## src/rtl/chrom_sched_pkg.sv

```systemverilog
// Shared types and default widths for the chromosome evaluation scheduler.
// Optional best tracker is built only with CHROM_SCHED_BEST_TRACK_EN.
package chrom_sched_pkg;
    localparam int DEF_NUM_OUTPUTS = 8;
    localparam int DEF_SUM_W = 32;
    localparam int DEF_IDX_W = 8;
    localparam int FITNESS_W = DEF_SUM_W + 3;

    typedef enum logic [2:0] {
        IDLE,
        LOAD,
        START,
        WAIT_DONE,
        REDUCE,
        WRITE,
        ACK,
        FINISH
    } state_t;
endpackage

```

## src/rtl/chromosome_evaluation_scheduler_if.sv

```systemverilog
// Control, engine handshake and fitness-store signals of the scheduler.
// master = scheduler side, slave = GA control / engine / store side.
interface chromosome_evaluation_scheduler_if #(
    parameter int NUM_OUTPUTS = 8,
    parameter int SUM_W = 32,
    parameter int IDX_W = 8
);
    logic                               iStartGeneration;
    logic [IDX_W-1:0]                   iPopulationSize;
    logic [IDX_W-1:0]                   oChromIndex;
    logic                               oStartProcessing;
    logic                               iReadyToProcess;
    logic                               iDoneProcessing;
    logic                               oDoneProcessingFeedback;
    logic [NUM_OUTPUTS-1:0][SUM_W-1:0]  iErrorSums;
    logic                               oFitnessWe;
    logic [IDX_W-1:0]                   oFitnessAddr;
    logic [SUM_W-1:0]                   oFitnessData;
    logic [IDX_W-1:0]                   oBestIndex;
    logic [SUM_W-1:0]                   oBestFitness;
    logic                               oBusy;
    logic                               oGenerationDone;

    modport master (
        input  iStartGeneration, iPopulationSize, iReadyToProcess,
        input  iDoneProcessing, iErrorSums,
        output oChromIndex, oStartProcessing, oDoneProcessingFeedback,
        output oFitnessWe, oFitnessAddr, oFitnessData,
        output oBestIndex, oBestFitness, oBusy, oGenerationDone
    );

    modport slave (
        output iStartGeneration, iPopulationSize, iReadyToProcess,
        output iDoneProcessing, iErrorSums,
        input  oChromIndex, oStartProcessing, oDoneProcessingFeedback,
        input  oFitnessWe, oFitnessAddr, oFitnessData,
        input  oBestIndex, oBestFitness, oBusy, oGenerationDone
    );
endinterface

```

## src/rtl/chromosome_evaluation_scheduler_fitness_reducer.sv

```systemverilog
// Saturating sum of the per-output error sums into one fitness word.
module fitness_reducer
    import chrom_sched_pkg::*;
#(
    parameter int NUM_OUTPUTS = DEF_NUM_OUTPUTS,
    parameter int SUM_W = DEF_SUM_W
) (
    input  logic [NUM_OUTPUTS-1:0][SUM_W-1:0] iErrorSums,
    output logic [SUM_W-1:0]                  oFitness
);
    // three guard bits hold the carry of up to eight full-scale terms
    localparam int ACC_W = SUM_W + 3;

    logic [ACC_W-1:0] total;

    always_comb begin
        total = '0;
        for (int i = 0; i < NUM_OUTPUTS; i++)
            total = total + ACC_W'(iErrorSums[i]);
        oFitness = (total[ACC_W-1:SUM_W] != '0) ? '1 : total[SUM_W-1:0];
    end
endmodule

```

## src/rtl/chromosome_evaluation_scheduler.sv

```systemverilog
// Runs each chromosome of a generation through the engine and scores it.
// Best-candidate tracking is built only with CHROM_SCHED_BEST_TRACK_EN.
module chromosome_evaluation_scheduler
    import chrom_sched_pkg::*;
#(
    parameter int NUM_OUTPUTS = DEF_NUM_OUTPUTS,
    parameter int SUM_W = DEF_SUM_W,
    parameter int IDX_W = DEF_IDX_W
) (
    input logic iClock,
    input logic iReset,
    chromosome_evaluation_scheduler_if.master bus
);
    state_t           state;
    logic [IDX_W-1:0] index;
    logic [IDX_W-1:0] size;
    logic [SUM_W-1:0] fitness;
    logic [SUM_W-1:0] reduced;
    logic             genDone;
    logic             newGen;

    fitness_reducer #(
        .NUM_OUTPUTS(NUM_OUTPUTS),
        .SUM_W(SUM_W)
    ) uReducer (
        .iErrorSums(bus.iErrorSums),
        .oFitness(reduced)
    );

    assign newGen = (state == IDLE) && bus.iStartGeneration &&
                    (bus.iPopulationSize != '0);

    always_ff @(posedge iClock or posedge iReset) begin
        if (iReset) begin
            state   <= IDLE;
            index   <= '0;
            size    <= '0;
            fitness <= '0;
            genDone <= 1'b0;
        end else begin
            genDone <= 1'b0;
            case (state)
                IDLE: begin
                    if (bus.iStartGeneration) begin
                        if (bus.iPopulationSize != '0) begin
                            size  <= bus.iPopulationSize;
                            index <= '0;
                            state <= LOAD;
                        end else begin
                            state <= FINISH;
                        end
                    end
                end
                LOAD: state <= START;
                START: if (bus.iReadyToProcess) state <= WAIT_DONE;
                WAIT_DONE: if (bus.iDoneProcessing) state <= REDUCE;
                REDUCE: begin
                    fitness <= reduced;
                    state   <= WRITE;
                end
                WRITE: state <= ACK;
                ACK: begin
                    if (!bus.iDoneProcessing) begin
                        if (index == size - IDX_W'(1)) begin
                            state <= FINISH;
                        end else begin
                            index <= index + IDX_W'(1);
                            state <= LOAD;
                        end
                    end
                end
                FINISH: begin
                    genDone <= 1'b1;
                    state   <= IDLE;
                end
                default: state <= IDLE;
            endcase
        end
    end

    // engine handshake decodes straight off the state so reset drops it at once
    assign bus.oStartProcessing = (state == START) && bus.iReadyToProcess;
    assign bus.oDoneProcessingFeedback = (state == ACK);
    assign bus.oFitnessWe = (state == WRITE);
    assign bus.oBusy = (state != IDLE);
    assign bus.oChromIndex = index;
    assign bus.oFitnessAddr = index;
    assign bus.oFitnessData = fitness;
    assign bus.oGenerationDone = genDone;

`ifdef CHROM_SCHED_BEST_TRACK_EN
    logic [IDX_W-1:0] bestIndex;
    logic [SUM_W-1:0] bestFitness;

    // strict compare keeps the earlier (lower) index on ties
    always_ff @(posedge iClock or posedge iReset) begin
        if (iReset) begin
            bestIndex   <= '0;
            bestFitness <= '1;
        end else if (newGen) begin
            bestIndex   <= '0;
            bestFitness <= '1;
        end else if (state == WRITE && fitness < bestFitness) begin
            bestIndex   <= index;
            bestFitness <= fitness;
        end
    end

    assign bus.oBestIndex = bestIndex;
    assign bus.oBestFitness = bestFitness;
`else
    logic unusedNewGen;
    assign unusedNewGen = newGen;
    assign bus.oBestIndex = '0;
    assign bus.oBestFitness = '1;
`endif
endmodule

```

## src/flat_wrapper.sv

```systemverilog
// flat-port wrapper written by rule: the top's interface ports become plain ports
module chromosome_evaluation_scheduler_flat import chrom_sched_pkg::*;
#(
    parameter int NUM_OUTPUTS = DEF_NUM_OUTPUTS,
    parameter int SUM_W = DEF_SUM_W,
    parameter int IDX_W = DEF_IDX_W
)
  (iClock, iReset, bus_iStartGeneration, bus_iPopulationSize, bus_iReadyToProcess, bus_iDoneProcessing, bus_iErrorSums, bus_oChromIndex, bus_oStartProcessing, bus_oDoneProcessingFeedback, bus_oFitnessWe, bus_oFitnessAddr, bus_oFitnessData, bus_oBestIndex, bus_oBestFitness, bus_oBusy, bus_oGenerationDone);
  chromosome_evaluation_scheduler_if #(.NUM_OUTPUTS(NUM_OUTPUTS), .SUM_W(SUM_W), .IDX_W(IDX_W)) bus_i ();
  input logic iClock;
  input logic iReset;
  input wire logic [$bits(bus_i.iStartGeneration)-1:0] bus_iStartGeneration;
  input wire logic [$bits(bus_i.iPopulationSize)-1:0] bus_iPopulationSize;
  input wire logic [$bits(bus_i.iReadyToProcess)-1:0] bus_iReadyToProcess;
  input wire logic [$bits(bus_i.iDoneProcessing)-1:0] bus_iDoneProcessing;
  input wire logic [$bits(bus_i.iErrorSums)-1:0] bus_iErrorSums;
  output wire logic [$bits(bus_i.oChromIndex)-1:0] bus_oChromIndex;
  output wire logic [$bits(bus_i.oStartProcessing)-1:0] bus_oStartProcessing;
  output wire logic [$bits(bus_i.oDoneProcessingFeedback)-1:0] bus_oDoneProcessingFeedback;
  output wire logic [$bits(bus_i.oFitnessWe)-1:0] bus_oFitnessWe;
  output wire logic [$bits(bus_i.oFitnessAddr)-1:0] bus_oFitnessAddr;
  output wire logic [$bits(bus_i.oFitnessData)-1:0] bus_oFitnessData;
  output wire logic [$bits(bus_i.oBestIndex)-1:0] bus_oBestIndex;
  output wire logic [$bits(bus_i.oBestFitness)-1:0] bus_oBestFitness;
  output wire logic [$bits(bus_i.oBusy)-1:0] bus_oBusy;
  output wire logic [$bits(bus_i.oGenerationDone)-1:0] bus_oGenerationDone;
  assign bus_i.iStartGeneration = bus_iStartGeneration;
  assign bus_i.iPopulationSize = bus_iPopulationSize;
  assign bus_i.iReadyToProcess = bus_iReadyToProcess;
  assign bus_i.iDoneProcessing = bus_iDoneProcessing;
  assign bus_i.iErrorSums = bus_iErrorSums;
  assign bus_oChromIndex = bus_i.oChromIndex;
  assign bus_oStartProcessing = bus_i.oStartProcessing;
  assign bus_oDoneProcessingFeedback = bus_i.oDoneProcessingFeedback;
  assign bus_oFitnessWe = bus_i.oFitnessWe;
  assign bus_oFitnessAddr = bus_i.oFitnessAddr;
  assign bus_oFitnessData = bus_i.oFitnessData;
  assign bus_oBestIndex = bus_i.oBestIndex;
  assign bus_oBestFitness = bus_i.oBestFitness;
  assign bus_oBusy = bus_i.oBusy;
  assign bus_oGenerationDone = bus_i.oGenerationDone;
  chromosome_evaluation_scheduler #(.NUM_OUTPUTS(NUM_OUTPUTS), .SUM_W(SUM_W), .IDX_W(IDX_W)) u_core (.iClock(iClock), .iReset(iReset), .bus(bus_i));
endmodule
```

## config.mk

```make
export PLATFORM = ihp-sg13g2
export DESIGN_NAME = chromosome_evaluation_scheduler_flat
export DESIGN_NICKNAME = d
export VERILOG_FILES = /design/src/rtl/chrom_sched_pkg.sv /design/src/rtl/chromosome_evaluation_scheduler_if.sv /design/src/rtl/chromosome_evaluation_scheduler_fitness_reducer.sv /design/src/rtl/chromosome_evaluation_scheduler.sv /design/src/flat_wrapper.sv
export SDC_FILE = /design/constraint.sdc
export NUM_CORES = 1
export LEC_CHECK = 0
export ABC_CLOCK_PERIOD_IN_PS = 3600
export BUFFER_PORTS_ARGS = -buffer_cell sg13g2_buf_2
export CAP_MARGIN = 10
export CORE_ASPECT_RATIO = 0.6
export CORE_MARGIN = 20
export CORE_UTILIZATION = 57
export CTS_BUF_LIST = sg13g2_buf_8 sg13g2_buf_16
export DETAILED_ROUTE_END_ITERATION = 8
export HOLD_SLACK_MARGIN = 0.12
export PLACE_DENSITY = 0.83
export SYNTH_ARGS = -nofsm -noshare
export SYNTH_HDL_FRONTEND = slang
export SYNTH_HIERARCHICAL = 1
export SYNTH_SLANG_ARGS = --single-unit
```

## constraint.sdc

```tcl
create_clock -name iClock -period 3.6 [get_ports iClock]
set_clock_uncertainty 0.05 [all_clocks]
set_input_delay 0.54 -clock iClock [delete_from_list [all_inputs] [get_ports iClock]]
set_output_delay 0.54 -clock iClock [all_outputs]
set_load 0.03 [all_outputs]
```

==> results.md <==
- The global-route total usage across every layer is 11.1%.
- At the pin with the least slew margin, the transition time is 0.582 ns.
- After the flow finishes, the layout carries non-filler instances totaling 2178.
- Sorting the synthesized cells by area gives the leading types as sg13g2_xnor2_1, sg13g2_dfrbpq_1, sg13g2_nor2_1, sg13g2_o21ai_1, sg13g2_a21oi_1.
- For the worst setup path, the data required time is 3.61 ns.
- The dominant cell by count in the synthesized netlist is sg13g2_xnor2_1.
- The number of buffers created by CTS is 9.
- The count of buffers inserted at the top-level ports is 321.
- The number of filler cells placed in the layout is 2069.
- The endpoint kind of the worst setup timing path is a register.
- Counting cells, the worst reg-to-reg path comes to 5.
- The number of max-slew violations in the final report is 0.
- The total count of hold-check failures in the final report is 0.
- The violation count after the first detailed-route iteration is 591.
- The initial core utilization is 58.8%.
- After clock tree synthesis, the clock-pin slew on the worst setup and hold paths is 0.03 ns.
- The total instance count after detailed placement is 2134.
- The site row count is 39.
- The count of pins on the block boundary is 362.
- Counting flops and latches in the post-synthesis netlist gives 52.
- After Yosys synthesis, and, or, nand and nor cells account for 26.1% of the synthesized area.
- The die covers 56100 um^2.
- Clock tree synthesis selected as its root buffer the cell sg13g2_buf_8.
- The height of the chip is 192 um.
- Summing the sequential cell areas from Yosys gives 11.7% of the chip area.
- The largest area contributor in the netlist is sg13g2_xnor2_1.
- The count of cell types in the netlist is 42.
- The pre-antenna-repair detailed-routing pass consisted of 5 iterations.
- The maximum fanout along the worst path is 8.
- For hold timing, the worst endpoint is u_core/bus.oFitnessData[8].
- The horizontal extent of the die is 293 um.
- Among all flip-flop cells after synthesis, the most frequent one is sg13g2_dfrbpq_1.
- The well-tap cell count is 0.
- The type of the most critical hold path is reg2reg.
- Global routing finished with a remaining overflow of 0.
- After legalization and detailed placement, the total HPWL measured 43300 um.
- The worst register-to-register path ends at u_core/bus.oFitnessData[24].
- Setup violations remaining at the end of the flow were counted as 0.
- The congestion estimate from routability-driven global placement came to 0.606.
- The critical path is of the in2reg type.
- The synthesized netlist devotes 22.3% of its cell area to compound gates.
- In this design, the stage delay of the slowest critical-path cell is 0.34 ns.
- The Yosys step of the flow raised 5 warnings.
- Counting instances, the worst hold path has a depth of 1.
- The slowest stage of the critical path belongs to the cell sg13g2_a221oi_1.
- The peak supply drop is 11900 uV.
- The clock passes through at most 2 buffers.
- The endpoint arrival time on the critical path is 3.48 ns.
- The area of the core region is 37100 um^2.
- The share of Yosys cell area claimed by the top area cell type is 22.2%.
- CTS saw 52 sinks.
- A synthesized cell averages 11.6 um^2.
- The power per cell area is 282 nW/um^2.
- The first global-routing pass estimated 76700 um of wire.
- Dividing the detail-routed via count by the number of cells gives 5.99.
- Entering global routing, the biggest net connects 9 pins.
- For this design, the CTS-stage hold fixing added 0 buffers.
- After synthesis, the largest family of logic cells by area is XOR/XNOR gates.
- The multiplexer fraction of the synthesized cell area is 3.99%.
- The initial antenna violation count was 0.
- The total number of H-tree levels is 3.
- The post-synthesis instance area is 21800 um^2.
- Of the total synthesized cell area, the portion taken by XOR and XNOR cells is 27.7%.
- The mean routed wirelength per cell is 22.8 um.
- After detailed routing, the number of remaining DRC violations is 0.
- In this run the remaining antenna-violating nets after routing total 0.
- The worst reg2reg path startpoint is u_core/state[2].
- Across all register-to-register paths, the minimum setup slack is 1.86 ns.
- The final layout contains routed wiring with a total length of 49600 um.
- Counting instances in the post-synthesis netlist gives the leading cell types as sg13g2_xnor2_1, sg13g2_nor2_1, sg13g2_nand2_1.
- The later-pin clock latency in the skew report is 0.18 ns.
- In this run the tightest slew margin relative to its limit is 76.8%.
- TritonCTS built the clock tree.
- The via count of the first global-routing pass is 12825.
- The completed layout was analyzed and its total power is 6890 uW.
- The worst path in the final design needs a cycle of 3.47 ns, including I/O delays and setup.
- The number of cells produced by synthesis is 1882.
- Compared with the post-synthesis result, the final layout area differs by 12.0%.
- The layout cell share with drive strength beyond 1 is 16.3%.
- The ratio of final minimum period to clock period is 96.3%.
- The run finished with clean final reports.
- The number of violations of the max-capacitance limit is 0.
- Walking the worst path, the cells encountered are buf_2 > xnor2_1 > xnor2_1 > xor2_1 > xnor2_1 > or3_1 > nand3_1 > a221oi_1 > o21ai_1 > a221oi_1 > nor3_2 > nand3b_1 > a21o_2 > nand3_1 > nand3_1 > a22oi_1 > buf_8 > buf_1 > nand3b_1 > mux2_1.
- The max-fanout violation count was 0.
- The leakage power is 0.919 uW.
- The antenna diode count is 0.
- The worst hold path begins at u_core/bus.oFitnessData[8].
- The upper clock frequency limit is 0.288 GHz.
- The layout net count is 2445.
- The launching element type of the critical path is a primary input.
- The via count of the routed design is 13048.
metrics by stage:
step / TNS [ns] / instance area (um^2) / hold slack [ns] / util [%] / setup WS, ns
after floorplan: 0 / 22100 / 0.257 / - / 0.433
after global placement: 0 / 24000 / 0.252 / 64.5 / 0.0552
after detailed placement: -1.30 / 24000 / 0.258 / 64.5 / -0.101
after CTS: 0 / 24200 / 0.268 / 65.1 / 0.0838
after global routing: -0.220 / 24400 / 0.276 / 65.8 / -0.0385
final: 0 / 24400 / 0.265 / 65.8 / 0.132
flip-flops by register name, summed over array words and instances, names as in the netlist:
| register | count |
|---|---|
| u_core/bus.oFitnessData | 32 |
| u_core/bus.oChromIndex | 8 |
| u_core/size | 8 |
| u_core/state | 3 |
| u_core/bus.oGenerationDone | 1 |
power breakdown:
| group | internal, uW | switching (uW) |
|---|---|---|
| combinational | 2280 | 3120 |
| sequential | 1030 | 117 |
| clock | 187 | 150 |
worst max-delay path: cells and delay by family:
kind	cells	cell delay [ns]
simple gates	7	0.79
xor+xnor	4	0.67
mux	1	0.12
buf+inv	3	0.32
compound gates	5	1.04
area by class of cell:
| class | instances | area, um^2 | share of cell area [%] |
|---|---|---|---|
| multi-input cells | 1613 | 17500 | 71.6 |
| flip-flops and latches | 52 | 2550 | 10.4 |
| tie cells | 40 | 290 | 1.19 |
| clock inverters | 4 | 21.8 | 0.0891 |
| clock buffers | 9 | 212 | 0.869 |
| inverters | 45 | 250 | 1.02 |
| repair buffers | 415 | 3630 | 14.8 |
routing by layer:
metal	vias up	GRT usage, %	wire length [um]	part of all wire [%]
Metal5	-	0	0	0
Metal4	0	0.312	1910	3.8
Metal3	380	17.4	21100	43
Metal2	5771	27.7	26600	54
Metal1	6897	-	-	-
worst max path at each step:
stage                             start                           to  slack [ns]  cells past startpoint
floorplan           bus_iErrorSums[207]  u_core/bus.oFitnessData[26]        0.43                     27
global placement     bus_iErrorSums[34]  u_core/bus.oFitnessData[12]        0.06                     20
detailed placement   bus_iErrorSums[42]  u_core/bus.oFitnessData[13]       -0.10                     21
CTS                  bus_iErrorSums[42]  u_core/bus.oFitnessData[13]        0.08                     21
global route         bus_iErrorSums[74]  u_core/bus.oFitnessData[10]       -0.04                     23
finish               bus_iErrorSums[38]  u_core/bus.oFitnessData[12]        0.13                     20
cells by family after synthesis:
group | Yosys count
multiplexers | 48
XOR/XNOR | 416
other | 2
flip-flops | 52
buffers and inverters | 215
AO/OA/AOI/OAI | 473
AND/OR/NAND/NOR | 676
repair_timing:
item | 4_1_cts | 5_1_grt
gates resized for setup | 0 | 3
endpoints found under the setup margin | 0 | 31
endpoints found under the hold margin | 0 | 0
setup buffers | 0 | 31
layout by cell type (no fill, tap or decap), types with 55 or more instances in the layout:
master and n:
sg13g2_nor2_1 221, sg13g2_a21o_1 86, sg13g2_nand2b_1 55, sg13g2_buf_2 331
sg13g2_a21oi_1 144, sg13g2_nand2_1 155, sg13g2_nand3_1 71, sg13g2_xor2_1 82
sg13g2_o21ai_1 151, sg13g2_xnor2_1 334, sg13g2_buf_1 83, sg13g2_a22oi_1 64
(Power assumes the default switching activity.)
